$ cat src/rtl/div_result_bcd_if.sv
// div_result_bcd_if: bundles the two handshakes of the divider result stage.
//   Upstream side : in_valid/in_ready, quotient, remainder, div_err
//   Downstream side: out_valid/out_ready, q_bcd, rem_out (or rem_bcd), err_out
// Modports: slave = the conversion block, master = the producer/consumer around it.
// Optional feature macro: REM_BCD_EN (rem_bcd replaces rem_out).
interface div_result_bcd_if #(
  parameter int WIDTH  = 16,
  parameter int DIGITS = 5
);
  logic                  in_valid;
  logic                  in_ready;
  logic [WIDTH-1:0]      quotient;
  logic [WIDTH-1:0]      remainder;
  logic                  div_err;
  logic                  out_valid;
  logic                  out_ready;
  logic [4*DIGITS-1:0]   q_bcd;
`ifdef REM_BCD_EN
  logic [4*DIGITS-1:0]   rem_bcd;
`else
  logic [WIDTH-1:0]      rem_out;
`endif
  logic                  err_out;

  modport slave (
    input  in_valid, quotient, remainder, div_err, out_ready,
    output in_ready, out_valid, q_bcd,
`ifdef REM_BCD_EN
    output rem_bcd,
`else
    output rem_out,
`endif
    output err_out
  );

  modport master (
    output in_valid, quotient, remainder, div_err, out_ready,
    input  in_ready, out_valid, q_bcd,
`ifdef REM_BCD_EN
    input  rem_bcd,
`else
    input  rem_out,
`endif
    input  err_out
  );
endinterface

$ cat src/rtl/div_result_bcd.sv
// div_result_bcd: result stage of the 16-by-8 divider. Accepts a quotient /
// remainder / divide-by-zero triple, converts the quotient to packed BCD with a
// bit-serial double-dabble engine (one bit per clock), then holds the result
// for the display logic until it is taken.
// Ports:
//   clk    - clock, rising edge
//   clr_n  - synchronous active-low reset
//   bus    - div_result_bcd_if.slave (both valid/ready handshakes and data)
// Optional feature macro: REM_BCD_EN - remainder also converted to BCD in the
// same SHIFT cycles and driven on rem_bcd instead of binary rem_out.

// One nibble of the add-3 correction.
module div_result_bcd_add3 (
  input  logic [3:0] nib_i,
  output logic [3:0] nib_o
);
  assign nib_o = (nib_i >= 4'd5) ? nib_i + 4'd3 : nib_i;
endmodule

// One double-dabble step: correct every digit, then shift {bcd,bin} left by one.
module div_result_bcd_dd_step #(
  parameter int WIDTH  = 16,
  parameter int DIGITS = 5
) (
  input  logic [4*DIGITS-1:0] bcd_i,
  input  logic [WIDTH-1:0]    bin_i,
  output logic [4*DIGITS-1:0] bcd_o,
  output logic [WIDTH-1:0]    bin_o
);
  logic [4*DIGITS-1:0] adj;

  for (genvar g = 0; g < DIGITS; g++) begin : g_dig
    div_result_bcd_add3 u_add3 (.nib_i(bcd_i[4*g +: 4]), .nib_o(adj[4*g +: 4]));
  end

  assign bcd_o = {adj[4*DIGITS-2:0], bin_i[WIDTH-1]};
  assign bin_o = {bin_i[WIDTH-2:0], 1'b0};
endmodule

module div_result_bcd #(
  parameter int WIDTH  = 16,
  parameter int DIGITS = 5
) (
  input  logic                  clk,
  input  logic                  clr_n,
  div_result_bcd_if.slave       bus
);
  localparam int CW = $clog2(WIDTH + 1);

  typedef enum logic [1:0] {IDLE, SHIFT, DONE} state_e;

  state_e              state_q, state_d;
  logic [CW-1:0]       cnt_q, cnt_d;
  logic [WIDTH-1:0]    bin_q, bin_d;
  logic [4*DIGITS-1:0] bcd_q, bcd_d;
  logic [4*DIGITS-1:0] q_bcd_q, q_bcd_d;
  logic                err_q, err_d;
  logic [4*DIGITS-1:0] bcd_n;
  logic [WIDTH-1:0]    bin_n;

  div_result_bcd_dd_step #(.WIDTH(WIDTH), .DIGITS(DIGITS)) u_q_step (
    .bcd_i(bcd_q), .bin_i(bin_q), .bcd_o(bcd_n), .bin_o(bin_n)
  );

`ifdef REM_BCD_EN
  // Second engine runs in lock-step with the quotient engine.
  logic [WIDTH-1:0]    rbin_q, rbin_d;
  logic [4*DIGITS-1:0] rbcd_q, rbcd_d;
  logic [4*DIGITS-1:0] rem_bcd_q, rem_bcd_d;
  logic [4*DIGITS-1:0] rbcd_n;
  logic [WIDTH-1:0]    rbin_n;

  div_result_bcd_dd_step #(.WIDTH(WIDTH), .DIGITS(DIGITS)) u_r_step (
    .bcd_i(rbcd_q), .bin_i(rbin_q), .bcd_o(rbcd_n), .bin_o(rbin_n)
  );
`else
  // Remainder captured at accept, copied to the output only on DONE entry so
  // the presented result never changes mid-hold.
  logic [WIDTH-1:0]    rem_hold_q, rem_hold_d;
  logic [WIDTH-1:0]    rem_out_q, rem_out_d;
`endif

  wire last_bit = (cnt_q == CW'(WIDTH - 1));

  always_comb begin
    state_d = state_q;
    cnt_d   = cnt_q;
    bin_d   = bin_q;
    bcd_d   = bcd_q;
    q_bcd_d = q_bcd_q;
    err_d   = err_q;
`ifdef REM_BCD_EN
    rbin_d    = rbin_q;
    rbcd_d    = rbcd_q;
    rem_bcd_d = rem_bcd_q;
`else
    rem_hold_d = rem_hold_q;
    rem_out_d  = rem_out_q;
`endif
    unique case (state_q)
      IDLE: begin
        if (bus.in_valid) begin
          if (bus.div_err) begin
            // Blank code on every nibble; engine skipped.
            q_bcd_d = '1;
            err_d   = 1'b1;
`ifdef REM_BCD_EN
            rem_bcd_d = '1;
`else
            rem_out_d = '1;
`endif
            state_d = DONE;
          end else begin
            bin_d   = bus.quotient;
            bcd_d   = '0;
            cnt_d   = '0;
`ifdef REM_BCD_EN
            rbin_d  = bus.remainder;
            rbcd_d  = '0;
`else
            rem_hold_d = bus.remainder;
`endif
            state_d = SHIFT;
          end
        end
      end
      SHIFT: begin
        bin_d = bin_n;
        bcd_d = bcd_n;
        cnt_d = cnt_q + 1'b1;
`ifdef REM_BCD_EN
        rbin_d = rbin_n;
        rbcd_d = rbcd_n;
`endif
        if (last_bit) begin
          q_bcd_d = bcd_n;
          err_d   = 1'b0;
          cnt_d   = '0;
`ifdef REM_BCD_EN
          rem_bcd_d = rbcd_n;
`else
          rem_out_d = rem_hold_q;
`endif
          state_d = DONE;
        end
      end
      DONE: begin
        if (bus.out_ready) state_d = IDLE;
      end
      default: state_d = IDLE;
    endcase
  end

  always_ff @(posedge clk) begin
    if (!clr_n) begin
      state_q <= IDLE;
      cnt_q   <= '0;
      bin_q   <= '0;
      bcd_q   <= '0;
      q_bcd_q <= '0;
      err_q   <= 1'b0;
`ifdef REM_BCD_EN
      rbin_q    <= '0;
      rbcd_q    <= '0;
      rem_bcd_q <= '0;
`else
      rem_hold_q <= '0;
      rem_out_q  <= '0;
`endif
    end else begin
      state_q <= state_d;
      cnt_q   <= cnt_d;
      bin_q   <= bin_d;
      bcd_q   <= bcd_d;
      q_bcd_q <= q_bcd_d;
      err_q   <= err_d;
`ifdef REM_BCD_EN
      rbin_q    <= rbin_d;
      rbcd_q    <= rbcd_d;
      rem_bcd_q <= rem_bcd_d;
`else
      rem_hold_q <= rem_hold_d;
      rem_out_q  <= rem_out_d;
`endif
    end
  end

  assign bus.in_ready  = (state_q == IDLE);
  assign bus.out_valid = (state_q == DONE);
  assign bus.q_bcd     = q_bcd_q;
  assign bus.err_out   = err_q;
`ifdef REM_BCD_EN
  assign bus.rem_bcd   = rem_bcd_q;
`else
  assign bus.rem_out   = rem_out_q;
`endif
endmodule

$ cat src/flat_wrapper.sv
// flat-port wrapper written by rule: the top's interface ports become plain ports
module div_result_bcd_flat 
#(
  parameter int WIDTH  = 16,
  parameter int DIGITS = 5
)
  (clk, clr_n, bus_in_valid, bus_quotient, bus_remainder, bus_div_err, bus_out_ready, bus_in_ready, bus_out_valid, bus_q_bcd, bus_rem_out, bus_err_out);
  div_result_bcd_if #(.WIDTH(WIDTH), .DIGITS(DIGITS)) bus_i ();
  input  logic clk;
  input  logic clr_n;
  input wire logic [$bits(bus_i.in_valid)-1:0] bus_in_valid;
  input wire logic [$bits(bus_i.quotient)-1:0] bus_quotient;
  input wire logic [$bits(bus_i.remainder)-1:0] bus_remainder;
  input wire logic [$bits(bus_i.div_err)-1:0] bus_div_err;
  input wire logic [$bits(bus_i.out_ready)-1:0] bus_out_ready;
  output wire logic [$bits(bus_i.in_ready)-1:0] bus_in_ready;
  output wire logic [$bits(bus_i.out_valid)-1:0] bus_out_valid;
  output wire logic [$bits(bus_i.q_bcd)-1:0] bus_q_bcd;
  output wire logic [$bits(bus_i.rem_out)-1:0] bus_rem_out;
  output wire logic [$bits(bus_i.err_out)-1:0] bus_err_out;
  assign bus_i.in_valid = bus_in_valid;
  assign bus_i.quotient = bus_quotient;
  assign bus_i.remainder = bus_remainder;
  assign bus_i.div_err = bus_div_err;
  assign bus_i.out_ready = bus_out_ready;
  assign bus_in_ready = bus_i.in_ready;
  assign bus_out_valid = bus_i.out_valid;
  assign bus_q_bcd = bus_i.q_bcd;
  assign bus_rem_out = bus_i.rem_out;
  assign bus_err_out = bus_i.err_out;
  div_result_bcd #(.WIDTH(WIDTH), .DIGITS(DIGITS)) u_core (.clk(clk), .clr_n(clr_n), .bus(bus_i));
endmodule
$ cat config.mk
export PLATFORM = ihp-sg13g2
export DESIGN_NAME = div_result_bcd_flat
export DESIGN_NICKNAME = d
export VERILOG_FILES = /design/src/rtl/div_result_bcd_if.sv /design/src/rtl/div_result_bcd.sv /design/src/flat_wrapper.sv
export SDC_FILE = /design/constraint.sdc
export NUM_CORES = 1
export LEC_CHECK = 0
export ABC_AREA = 1
export BUFFER_PORTS_ARGS = -buffer_cell sg13g2_buf_2
export CORE_MARGIN = 22
export CORE_UTILIZATION = 30
export CTS_CLUSTER_DIAMETER = 40
export DETAILED_ROUTE_END_ITERATION = 8
export SLEW_MARGIN = 15
export SYNTH_ARGS = -nofsm -noshare
export SYNTH_HDL_FRONTEND = slang
export SYNTH_SLANG_ARGS = --single-unit
$ cat constraint.sdc
create_clock -name clk -period 1 [get_ports clk]
set_clock_uncertainty 0.05 [all_clocks]
set_input_delay 0.15 -clock clk [delete_from_list [all_inputs] [get_ports clk]]
set_output_delay 0.15 -clock clk [all_outputs]
set_load 0.05 [all_outputs]
# Word level (Yosys, flattened, before mapping)
# Cells that the tools add are included.
dict set report totals {
  word_cells 66
  regBits 96
  out_inout_bits 39
}
dict set report op_classes {
  muxes 32
  magnitude_cmp 5
  bitwise_logic 1
  n_eq_ne 8
  reduce_logical 6
  n_addsub 6
}
# operator count
set op_table {}
lappend op_table {{20-bit 2-to-1 mux} 5}
lappend op_table {{16-bit 2-to-1 mux} 5}
lappend op_table {{20-bit one-hot mux with 2 select lines} 2}
lappend op_table {{16-bit one-hot mux with 2 select lines} 2}
lappend op_table {{4-bit by 3-bit greater-or-equal comparator with 1-bit output (second input constant)} 5}
lappend op_table {{4-bit by 2-bit adder with 4-bit output (second input constant)} 4}
lappend op_table {{4-bit 2-to-1 mux} 4}
lappend op_table {{5-bit 2-to-1 mux} 3}
lappend op_table {{5-bit one-hot mux with 2 select lines} 1}
lappend op_table {{3-bit AND reduction} 3}
lappend op_table {{2-bit 2-to-1 mux} 4}
lappend op_table {{2-bit inequality test (second input constant)} 4}
lappend op_table {{2-bit one-hot mux with 3 select lines} 1}
lappend op_table {{5-bit by 1-bit adder with 5-bit output (second input constant)} 1}
lappend op_table {{5-bit by 4-bit == test with 1-bit output (second input constant)} 1}
lappend op_table {{4-bit AND reduction} 1}
lappend op_table {{3-bit by 2-bit adder with 3-bit output (second input constant)} 1}
lappend op_table {{1-bit 2-to-1 mux} 3}
lappend op_table {{3-bit 2-to-1 mux} 1}
lappend op_table {{2-bit by 1-bit == test with 1-bit output (second input constant)} 1}
lappend op_table {{2-bit == test (second input constant)} 1}
lappend op_table {{2-bit logical NOT} 1}
lappend op_table {{2-bit by 1-bit inequality test with 1-bit output (second input constant)} 1}
lappend op_table {{1-bit one-hot mux with 2 select lines} 1}
lappend op_table {{2 further kinds} 2}

# Longest topological paths before layout
# Gate-level depths: netlist of run 1.
dict set report depth {
  word_depth 4
  mapped_depth 12
}

# Hierarchy
# A second synthesis of run 1 with hierarchy kept.
dict set report hier_totals {
  cells_unflattened 609
  hier_area_um2 9125.6
}
# module area_per_inst_um2 cells_each instances seq_area_each_um2
set modules_own_cells {}
lappend modules_own_cells {div_result_bcd 8323.7 521 1 4702.9}
lappend modules_own_cells {div_result_bcd_add3 134.3 14 5 0.0}
lappend modules_own_cells {div_result_bcd_dd_step 130.6 18 1 0.0}

# Worst setup path before layout of run 1
# Ideal clock, no wire load.
dict set report synth_timing {
  path_kind {flip-flop to flip-flop}
  startpoint {reg u_core.state_q[1]}
  endpoint {reg u_core.q_bcd_q[17], in the netlist u_core.bus.q_bcd[17]}
  synth_period_minus_slack_ns 1.097
  arrival_ns 0.927
  setup_ns 0.120
  required_time_ns 0.830
  path_stages_with_launch 13
  setup_slack_ns -0.097
  path_cell_list {dfrbpq_1 > inv_2 > nand2_2 > buf_8 > nor2_2 > nor2_2 > buf_8 > nand3_1 > buf_4 > buf_8 > nand2_2 > nand2_1 > nor2_2}
}
dict set report synth_via {
  elab_chain_cells 3
}
# item line_no
set synth_lines {}
lappend synth_lines {{start, declared} div_result_bcd.sv:52} ;# state_e state_q, state_d;
lappend synth_lines {{start signal, assigned} div_result_bcd.sv:171} ;# state_q <= state_d;
lappend synth_lines {{2-bit by 1-bit == test with 1-bit output or 2-bit logical NOT (tied branches)} div_result_bcd.sv:100} ;# unique case (state_q)
lappend synth_lines {{2-bit by 1-bit inequality test with 1-bit output (no source line) (tied with other cells)} -}
lappend synth_lines {{4-bit AND reduction (no source line)} -}
lappend synth_lines {{end signal, assigned} div_result_bcd.sv:175} ;# q_bcd_q <= q_bcd_d;
lappend synth_lines {{end, declared} div_result_bcd.sv:56} ;# logic [4*DIGITS-1:0] q_bcd_q, q_bcd_d;
# Several ways; a longest one is shown, not always the timed one.
# A chain may end at the register's enable or synchronous reset.

# Final worst setup path of run 1
dict set report layout_timing {
  startpoint {reg u_core.state_q[1]}
  endpoint {reg u_core.q_bcd_q[8], in the netlist u_core.bus.q_bcd[8]}
}
# The elaborated chain is that of the path after synthesis.

==> metrics.yaml, run 1 <==
fin_cells: 917
total_power_w: 0.01168
r2r_setup_slack_ps: -140
core-area_um2: 29310
synthCells: 596
yosys_register_bits: 96
die_area_um2: 47020
ir_drop_mv: 14.63
worst_hold_startpoint: "bus_out_ready"
crit_start: "u_core.state_q[1]"
critPathArrivalTime_ps: 1270
min_period_ps: 1139
multi_input_area_um2: 3767
syn_to_final_growth_pct: 49.23
clock_latency_ps: 300
synth_cell_types: 24
crit_fanout: 5
finalWirelength_um: 18440
cts_tree: "built"
dp_hpwl_um: 14020
initialDrtViolationCount: 182
regArea_um2: 4707
net-switching-power_w: 0.002501
synth-compound-area-share_pct: 12.06
start_util_pct: 30.58
antenna_left: 0
rsz0062_at_grt: "true"
die_w_um: 216.9
ios: 76
antenna_cells: 0
drc: 0
cp-start-kind: "register"
fp-row-count: 45
relSlewSlack_pct: 90.73
drv_fanout: 1
grt.total_usage_pct: 5.370
die_height_um: 216.9
synth_area_um2: 8963
crit_chain: "inv_4 > nand2_2 > nor2_2 > nor2_2 > nand3_1 > buf_2 > buf_8 > buf_8 > nand2_2 > nand2_2 > nor2b_2"
worst_pin_slew_ps: 232.5
slowest_stage: "dfrbpq_2"
numPortBuffers: 75
hold_class: "input port to register"
root_buffer: "buf_8"
avgSynthCellArea_um2: 15.04
violations: "fanout limit, setup timing"
nets: 941
p_clk_share_pct: 32.2
cts_made_buffers: 17
slew_violations: 0
combPwrFrac_pct: 18.4
reg2reg_to: "u_core.bus.q_bcd[8]"
max-clock-path-buffers: 2
grt_max_degree: 17
path_clk_slew_ps: 30
yosysSeqAreaShare_pct: 52.47
overflow: 0
reg2reg_depth: 11
p_sw_share_pct: 21.40
antenna_found_initial: 0
synth_mux_area_share_pct: 0
finalWeightedCongestion: 0.5034
p_leak_nw: 1089
crit_top_cell: "nand2_2"
synth-simple-area-share_pct: 26.42
fmax_mhz: 877.6
cts.sinks: 96
pwr_density_cell_nw_per_um2: 873.5
crit_type: "register to register"
grt_pass1_vias: 4737
crit_required_ps: 1130
hold_viol_final: 0
synth-main-ff-cell: "dfrbpq_1"
drive_above_1_share_pct: 32.39
vias: 4511
nWellTaps: 0
synth_comb_area_leader: "simple AND/OR/NAND/NOR gates"
finalHoldWorstSlack_ps: 15.43
worst_slack_ps: -139.4
rr_startpoint: "u_core.state_q[1]"
min_to: "u_core.state_q[1]"
dp_cells: 834
intPower_w: 0.009182
via_per_inst: 4.919
status: "complete, but fails checks"
htreeDepth: 4
endpoint_kind: "register"
wire_per_inst_um: 20.11
grt_pass1_wl_um: 29130
holdPathStages: 3
maxCapViolCount: 0
final-setup-viol-count: 94
fillers: 1787
final_cell_mix: "buf_2 (96), tiehi (96), dfrbpq_1 (94), buf_1 (78), nand2_1 (67)"
p_seq_share_pct: 49.4
synth_warnings: 1
dr.pass1.iters: 4
slowest_delay_ps: 200
synthXorXnorAreaFrac_pct: 0
period_share_pct: 113.9
==> repair_timing <==
action                                  4_1_cts  5_1_grt
hold endpoints to repair                     22        0
endpoints found under the setup margin       96       98
hold buffers                                 22        0
gates resized for setup                      88       41
setup buffers                                21       11
pin swaps                                    31       40
==> power groups by stage <==
stage	registers [W]	logic (W)	clock network, W
after CTS	0.00577	0.00206	0.00385
after detailed placement	0.00581	0.00173	0
after global routing	0.00580	0.00233	0.00399
final	0.00577	0.00215	0.00376
after global placement	0.00581	0.00172	0
after floorplan	0.00610	0.000849	0
==> layer usage <==
metal | vias up | routed length, µm | track usage, %
Metal1 | 2537 | - | -
Metal2 | 1923 | 10440 | 13.87
Metal3 | 49 | 7738 | 8.248
Metal4 | 2 | 233 | 0
Metal5 | - | 28 | 0
==> sequential cells by signal, indices dropped and copies added, names as in the netlist <==
| name | flops |
|---|---|
| u_core.bcd_q | 20 |
| u_core.bin_q | 16 |
| u_core.bus.err_out | 1 |
| u_core.bus.q_bcd | 20 |
| u_core.bus.rem_out | 16 |
| u_core.cnt_q | 5 |
| u_core.rem_hold_q | 16 |
| u_core.state_q | 2 |
==> Yosys cell counts (5+ instances only) <==
master | instances | area, µm²
and2_1 | 5 | 45.36
dfrbpq_1 | 96 | 4703
nor2_2 | 14 | 152.4
nand4_1 | 17 | 185.1
nand3_1 | 19 | 172.4
buf_2 | 7 | 63.50
buf_8 | 7 | 165.1
nor2_1 | 82 | 595.1
inv_1 | 61 | 332.0
a22oi_1 | 16 | 173.6
nor2b_2 | 8 | 101.6
nand2_1 | 91 | 660.4
buf_1 | 20 | 145.2
nor3_1 | 7 | 63.50
nand2_2 | 29 | 315.7
o21ai_1 | 32 | 290.3
buf_4 | 5 | 72.58
a21oi_1 | 68 | 616.9
==> cell type report <==
cell class | instances | share of cell area [%]
Inverter | 64 | 2.781
Timing Repair Buffer | 233 | 22.25
Tie cell | 96 | 5.209
Sequential cell | 96 | 35.19
Multi-Input combinational cell | 396 | 28.16
Clock buffer | 32 | 6.416
==> logic make-up (layout without fill, tap and decap cells) <==
| group | Yosys count | count (layout) |
|---|---|---|
| other cells | 1 | 96 |
| compound gates | 116 | 116 |
| flops | 96 | 96 |
| simple gates | 280 | 280 |
| buf+inv | 103 | 329 |
==> worst max path at each step <==
stage,to,slack (ps),depth (start not counted)
3_5_place_dp,u_core.bus.q_bcd[12],-160,9
5_1_grt,u_core.bus.q_bcd[8],-220,11
3_3_place_gp,u_core.bus.q_bcd[1],-140,9
4_1_cts,u_core.bus.q_bcd[16],-130,11
2_1_floorplan,u_core.bus.q_bcd[13],-70,12
6_report,u_core.bus.q_bcd[8],-140,11
==> critical path: cells and delay by family, from the launching register on <==
family / cells / cell delay [ps]
and+or+nand+nor: 7 / 430
DFF: 1 / 200
buffers and inverters: 4 / 320
==> per-stage QoR <==
| step | setup WS [ps] | cell area, µm² | TNS, ps | utilization (%) |
|---|---|---|---|---|
| 2_1_floorplan | -67.67 | 9760 | -1251 | - |
| 3_3_place_gp | -141.0 | 11120 | -8241 | 37.93 |
| 3_5_place_dp | -155.9 | 11120 | -9787 | 37.93 |
| 4_1_cts | -125.4 | 13030 | -7058 | 44.47 |
| 5_1_grt | -217.0 | 13380 | -15170 | 45.63 |
| 6_report | -139.4 | 13380 | -7158 | 45.63 |
Note: power is estimated with default switching activity, not from simulation.
==> run 2, diff against run 1 <==
--- a/config.mk
+++ b/config.mk
@@ -5,7 +5,6 @@
 export SDC_FILE = /design/constraint.sdc
 export NUM_CORES = 1
 export LEC_CHECK = 0
-export ABC_AREA = 1
 export BUFFER_PORTS_ARGS = -buffer_cell sg13g2_buf_2
 export CORE_MARGIN = 22
 export CORE_UTILIZATION = 30
==> constraint.sdc (replaced) <==
create_clock -name clk -period 1 [get_ports clk]
set_clock_uncertainty 0.05 [all_clocks]
set_input_delay 0.1 -clock clk [delete_from_list [all_inputs] [get_ports clk]]
set_output_delay 0.1 -clock clk [all_outputs]
set_load 0.05 [all_outputs]
==> run 2 against run 1 <==
Net effect:
- design area shrank 11%
- synthesized cell count shrank 20%
- first-iteration DRC count shrank 41%
- count of clock-buffer cells in the layout shrank 15
- total power shrank 13%
- non-clock buffer count shrank 40
- clock power shrank 6.9%
- the run still ends with fanout limit, setup timing unresolved
==> metrics.yaml, run 2 <==
status: "complete, but fails checks"  # unchanged
violations: "fanout limit, setup timing"  # unchanged
ios: 76  # unchanged
antenna_left: 0  # unchanged
critPathArrivalTime_ps: 1150  # was 1270 ps
finalWeightedCongestion: 0.5008  # was 0.5034
synth-main-ff-cell: "dfrbpq_1"  # unchanged
yosysSeqAreaShare_pct: 58.69  # was 52.47%
finalWirelength_um: 16660  # was 18440 µm
max-clock-path-buffers: 2  # unchanged
globalRoutemetal2Util_pct: 13.60  # was 13.87%
grt_max_degree: 17  # unchanged
synth.most_common_cell: "dfrbpq_1"  # unchanged
nWellTaps: 0  # unchanged
holdPathStages: 5  # was 3
syn_to_final_growth_pct: 48.99  # was 49.23%
hold_viol_final: 0  # unchanged
dp_hpwl_um: 12700  # was 14020 µm
core-area_um2: 26530  # was 29310 µm²
htreeDepth: 4  # unchanged
drv_fanout: 1  # unchanged
post_dp_cell_area_um2: 9930  # was 11120 µm²
busiest_layer: "Metal2"  # unchanged
maxCapViolCount: 0  # unchanged
wl_metal3_um: 6845  # was 7738 µm
antenna_found_initial: 0  # unchanged
rr_startpoint: "u_core.cnt_q[3]"  # was u_core.state_q[1]
synth_cell_types: 27  # was 24
cts_tree: "built"  # unchanged
drive_above_1_share_pct: 26.27  # was 32.39%
hold_class: "input port to register"  # unchanged
finalHoldWorstSlack_ps: 44.77  # was 15.43 ps
synth_area_um2: 8014  # was 8963 µm²
crit_type: "register to register"  # unchanged
slew_violations: 0  # unchanged
grt_pass1_vias: 4049  # was 4737
period_share_pct: 103.1  # was 113.9%
final_common_cell: "tiehi"
min_period_ps: 1031  # was 1139 ps
worst_hold_startpoint: "bus_div_err"  # was bus_out_ready
wl_metal2_um: 9652  # was 10440 µm
rsz0062_at_grt: "true"  # unchanged
root_buffer: "buf_8"  # unchanged
die_area_um2: 43030  # was 47020 µm²
drc: 0  # unchanged
crit_required_ps: 1120  # was 1130 ps
cts_made_buffers: 17  # unchanged
dr.pass1.iters: 4  # unchanged
antenna_cells: 0  # unchanged
die_height_um: 207.4  # was 216.9 µm
cts.sinks: 96  # unchanged
synth_common_cells: "dfrbpq_1 (96), a21oi_1 (68), nand2_1 (60)"  # was dfrbpq_1 (96), nand2_1 (91), nor2_1 (82)
final-setup-viol-count: 32  # was 94
pwr_density_cell_nw_per_um2: 847.4  # was 873.5 nW/µm²
worst_pin_slew_ps: 184.9  # was 232.5 ps
final_cell_mix: "tiehi (96), dfrbpq_1 (93), buf_2 (92), a21oi_1 (50), o21ai_1 (42)"  # was buf_2 (96), tiehi (96), dfrbpq_1 (94), buf_1 (78), nand2_1 (67)
yosysTopAreaCell: "dfrbpq_1"  # unchanged
dr_wl_metal4_um: 159  # was 233 µm
synthCells: 474  # was 596
fp-row-count: 43  # was 45
worst_slack_ps: -30.87  # was -139.4 ps
die_w_um: 207.4  # was 216.9 µm
reg2reg_to: "u_core.bus.q_bcd[4]"  # was u_core.bus.q_bcd[8]
vias: 3899  # was 4511
design_area_um2: 11940  # was 13380 µm²
path_clk_slew_ps: 30  # about the same
clock_latency_ps: 300  # about the same
grt.total_usage_pct: 5.259  # was 5.370%
nets: 785  # was 941
avgSynthCellArea_um2: 16.91  # was 15.04 µm²
synth_warnings: 1  # unchanged
finalSetupTns_ps: -381.3  # was -7158 ps
r2r_setup_slack_ps: -30  # was -140 ps
yosys_register_bits: 96  # unchanged
via_per_inst: 5.227  # was 4.919
metal3_usage_pct: 8.068  # was 8.248%
initialDrtViolationCount: 107  # was 182
crit_fanout: 8  # was 5
synth_area_leaders: "dfrbpq_1 (59%), a21oi_1 (7.7%), nand2_1 (5.4%), a22oi_1 (5.1%), o21ai_1 (4.8%)"  # was dfrbpq_1 (52%), nand2_1 (7.4%), a21oi_1 (6.9%), nor2_1 (6.6%), inv_1 (3.7%)
cp-start-kind: "register"  # unchanged
numPortBuffers: 75  # unchanged
fin_util_pct: 45.01  # was 45.63%
endpoint_kind: "register"  # unchanged
wire_per_inst_um: 22.33  # was 20.11 µm
reg2reg_depth: 6  # was 11
gr-usage-metal4_pct: 0  # unchanged
start_util_pct: 30.21  # was 30.58%
fmax_mhz: 970.1  # was 877.6 MHz
synth.top_cell.area_share_pct: 58.69  # was 52.47%
min_to: "u_core.state_q[1]"  # unchanged
overflow: 0  # unchanged
p_leak_nw: 999.4  # was 1089 nW
ir_drop_mv: 40.63  # was 14.63 mV
grt_pass1_wl_um: 25420  # was 29130 µm
total_power_w: 0.01012  # was 0.01168 W
relSlewSlack_pct: 92.62  # was 90.73%
## run 2: changes by cell type in the layout (fill, tap and decap cells not counted), sizes merged, moves of 6 or more
cell | before | now
buf | 243 | 175
nor2 | 96 | 28
nand4 | 17 | 1
a221oi | 0 | 8
a22oi | 16 | 38
dlygate4sd3 | 22 | 35
o21ai | 32 | 42
nand2b | 3 | 11
nand2 | 120 | 60
or2 | 0 | 6
inv | 64 | 43
## run 2: final cells by class
cell class                 count  area [µm²]
tie                           96       696.7
fill                        1582       14590
inverter                      43       248.6
clock buffer                  17       749.3
multi-input combinational    301        2977
sequential                    96        4708
timing repair buffer         193        2560
## run 2: routing by layer
layer	vias to the layer above	share of wire [%]
Metal5	-	0
Metal4	0	0.95
Metal3	33	41
Metal2	1718	58
Metal1	2148	-
## run 2: logic make-up (layout without fill, tap and decap cells)
group	Yosys count	count (layout)	synth area share (%)
AOI/OAI and AO/OA	157	157	19.21
and+or+nand+nor	135	135	13.56
DFF	96	96	58.69
buffers and inverters	76	253	6.589
muxes	5	5	1.132
xor gates and xnor gates	4	4	0.7246
other	1	96	0.09058
## run 2: critical path: stages, from the launching register on
cell	delay, ps
dfrbpq_1	180
and4_1	180
nand3_1	100
and2_2	120
buf_8	100
buf_4	90
a22oi_1	80
## run 2: repair_timing
| action | in CTS | in global routing |
|---|---|---|
| resized for setup | 17 | 79 |
| hold endpoints to repair | 33 | 0 |
| pin swaps | 12 | 48 |
| setup buffers | 2 | 9 |
| hold buffers | 35 | 0 |
| setup endpoints to repair | 78 | 92 |
## run 2: stage by stage
step,instances,worst slack [ps]
floorplan,569,-63.93
global route,746,-101.7
finish,746,-30.87
CTS,738,-33.53
global placement,685,-34.62
detailed placement,685,-60.78
## run 2: worst max-delay path by stage
stage                                  from                     to  slack (ps)  cells past startpoint
after global routing        u_core.cnt_q[3]    u_core.bus.q_bcd[9]        -100                      6
after floorplan           u_core.state_q[1]     u_core.bus.err_out         -60                      7
final                       u_core.cnt_q[3]    u_core.bus.q_bcd[4]         -30                      6
after CTS                   u_core.cnt_q[3]   u_core.bus.q_bcd[14]         -30                      5
after detailed placement  u_core.state_q[0]   u_core.bus.q_bcd[12]         -60                      6
after global placement      u_core.cnt_q[3]  u_core.bus.rem_out[5]         -30                      6
## run 2: power by group
group | total, W | switching (W) | internal, W
clock | 0.00350 | 0.00111 | 0.00239
combinational | 0.00111 | 0.000601 | 0.000508
sequential | 0.00551 | 0.0000656 | 0.00544
total | 0.0101 | 0.00178 | 0.00834
==> run 3, diff against run 2 <==
--- a/config.mk
+++ b/config.mk
@@ -5,11 +5,12 @@
 export SDC_FILE = /design/constraint.sdc
 export NUM_CORES = 1
 export LEC_CHECK = 0
-export BUFFER_PORTS_ARGS = -buffer_cell sg13g2_buf_2
 export CORE_MARGIN = 22
 export CORE_UTILIZATION = 30
 export CTS_CLUSTER_DIAMETER = 40
 export DETAILED_ROUTE_END_ITERATION = 8
+export DONT_BUFFER_PORTS = 1
+export SKIP_LAST_GASP = 1
 export SLEW_MARGIN = 15
 export SYNTH_ARGS = -nofsm -noshare
 export SYNTH_HDL_FRONTEND = slang
==> run 3 against run 2 <==
Net effect:
- the flow finishes with violations (hold timing, fanout limit, setup timing)
- worst hold slack got worse by 91 ps
- worst setup slack worse by 51 ps
- sequential share of layout area rose by 2.1 points
- routed wire length grew 1.4%
- register-to-register slack worse by 50 ps
- count of clock-buffer cells in the layout unchanged
- global-route usage is 0.050 points higher
- non-clock buffer count fell by 43
- critical endpoint is now u_core.bus.rem_out[13]
- largest cell class unchanged
- highest routed layer is now Metal5
==> metrics.yaml, run 3 (same netlist as run 2, synthesis figures left out) <==
die_height_um: 207.4  # unchanged
via_per_inst: 5.502  # was 5.227
post_dp_cell_area_um2: 9431  # was 9930 µm²
maxCapViolCount: 0  # unchanged
worst_pin_slew_ps: 247.4  # was 184.9 ps
crit_fanout: 6  # was 8
dp_hpwl_um: 12770  # was 12700 µm
period_share_pct: 108.2  # was 103.1%
finalWeightedCongestion: 0.5007  # was 0.5008
wire_per_inst_um: 24.02  # was 22.33 µm
status: "complete, but fails checks"  # unchanged
rsz0062_at_grt: "true"  # unchanged
final_cell_mix: "tiehi (96), dfrbpq_1 (94), buf_1 (68), a21oi_1 (60), nand2_1 (59)"  # was tiehi (96), dfrbpq_1 (93), buf_2 (92), a21oi_1 (50), o21ai_1 (42)
p_leak_nw: 1027  # was 999.4 nW
metal3_usage_pct: 7.842  # was 8.068%
cts_tree: "built"  # unchanged
antenna_found_initial: 0  # unchanged
min_period_ps: 1082  # was 1031 ps
critPathArrivalTime_ps: 1190  # was 1150 ps
hold_class: "input port to register"  # unchanged
dr.pass1.iters: 4  # unchanged
violations: "hold timing, fanout limit, setup timing"  # was fanout limit, setup timing
dr_wl_metal4_um: 387  # was 159 µm
htreeDepth: 4  # unchanged
drv_fanout: 2  # was 1
numPortBuffers: 0  # was 75
syn_to_final_growth_pct: 41.27  # was 48.99%
drc: 0  # unchanged
antenna_cells: 0  # unchanged
cp-start-kind: "register"  # unchanged
root_buffer: "buf_8"  # unchanged
core-area_um2: 26530  # unchanged
wl_metal3_um: 6827  # was 6845 µm
finalSetupTns_ps: -2124  # was -381.3 ps
wl_metal2_um: 9657  # was 9652 µm
drive_above_1_share_pct: 11.66  # was 26.27%
final-setup-viol-count: 45  # was 32
dp_cells: 637  # was 685
ir_drop_mv: 20.51  # was 40.63 mV
worst_slack_ps: -82.31  # was -30.87 ps
max-clock-path-buffers: 2  # unchanged
antenna_left: 0  # unchanged
vias: 3868  # was 3899
endpoint_kind: "register"  # unchanged
gr-usage-metal4_pct: 0  # unchanged
ios: 76  # unchanged
pwr_density_cell_nw_per_um2: 882.7  # was 847.4 nW/µm²
design_area_um2: 11320  # was 11940 µm²
grt_max_degree: 44  # was 17
hold_viol_final: 40  # was 0
die_area_um2: 43030  # unchanged
busiest_layer: "Metal2"  # unchanged
slew_violations: 0  # unchanged
nets: 742  # was 785
start_util_pct: 30.21  # unchanged
cts.sinks: 96  # unchanged
initialDrtViolationCount: 154  # was 107
relSlewSlack_pct: 90.13  # was 92.62%
clock_latency_ps: 290  # was 300 ps
fp-row-count: 43  # unchanged
crit_type: "register to register"  # unchanged
die_w_um: 207.4  # unchanged
grt_pass1_wl_um: 25750  # was 25420 µm
grt_pass1_vias: 3885  # was 4049
fmax_mhz: 923.9  # was 970.1 MHz
fin_cells: 703  # was 746
finalHoldWorstSlack_ps: -46.18  # was 44.77 ps
crit_required_ps: 1110  # was 1120 ps
globalRoutemetal2Util_pct: 14.13  # was 13.60%
path_clk_slew_ps: 30  # about the same
finalWirelength_um: 16890  # was 16660 µm
final_common_cell: "tiehi"  # unchanged
grt.total_usage_pct: 5.309  # was 5.259%
cts_made_buffers: 17  # unchanged
nWellTaps: 0  # unchanged
overflow: 0  # unchanged
==> run 3: report_power, final <==
| group | total [W] | internal (W) | switching [W] |
|---|---|---|---|
| combinational | 0.000996 | 0.000420 | 0.000576 |
| sequential | 0.00550 | 0.00544 | 0.0000601 |
| clock | 0.00350 | 0.00239 | 0.00111 |
==> run 3: routing by layer <==
metal   vias up  share of wire, %
Metal5        -             0.071
Metal4        2               2.3
Metal3       65                40
Metal2     1730                57
Metal1     2071                 -
==> run 3: worst max-delay path, stage by stage (launching register included) <==
cell and delay, ps:
dfrbpq_1 190, and4_1 180, nand3_1 100, and2_2 160, buf_8 110, buf_8 80, a21oi_1 80
==> run 3: path summary, 6_finish.rpt <==
path	startpoint	endpoint	slack, ps	cells after the start
setup reg to reg	u_core.cnt_q[3]	u_core.bus.rem_out[13]	-80	6
hold / removal	clr_n	u_core.bus.q_bcd[19]	-50	3
hold reg to reg	u_core.bus.q_bcd[13]	u_core.bus.q_bcd[13]	230	2
setup / recovery	u_core.cnt_q[3]	u_core.bus.rem_out[13]	-80	6
==> run 3: layout make-up <==
cell class                      count  area (µm²)
Tie cell                           96       696.7
Sequential cell                    96        4707
Fill cell                        1594       15200
Timing Repair Buffer              150        2090
Multi-Input combinational cell    301        2840
Inverter                           43       239.5
Clock buffer                       17       749.3
==> run 3: stage by stage <==
step	total power, W	setup slack (ps)	hold slack [ps]	util [%]
6_report	0.009994	-82.31	-46.18	42.68
5_1_grt	0.01029	-127.2	-50.02	42.68
4_1_cts	0.009956	-58.22	-144.0	41.28
3_5_place_dp	0.006307	-123.9	160.7	35.55
3_3_place_gp	0.006291	-71.31	158.8	35.55
2_1_floorplan	0.006048	-63.93	155.8	-
==> run 3: what timing repair did <==
item | 4_1_cts | 5_1_grt
setup endpoints to repair | 59 | 71
setup buffers | 4 | 12
endpoints found under the hold margin | 74 | 42
resized for setup | 25 | 30
pin swaps | 15 | 40
hold buffers | 35 | 1
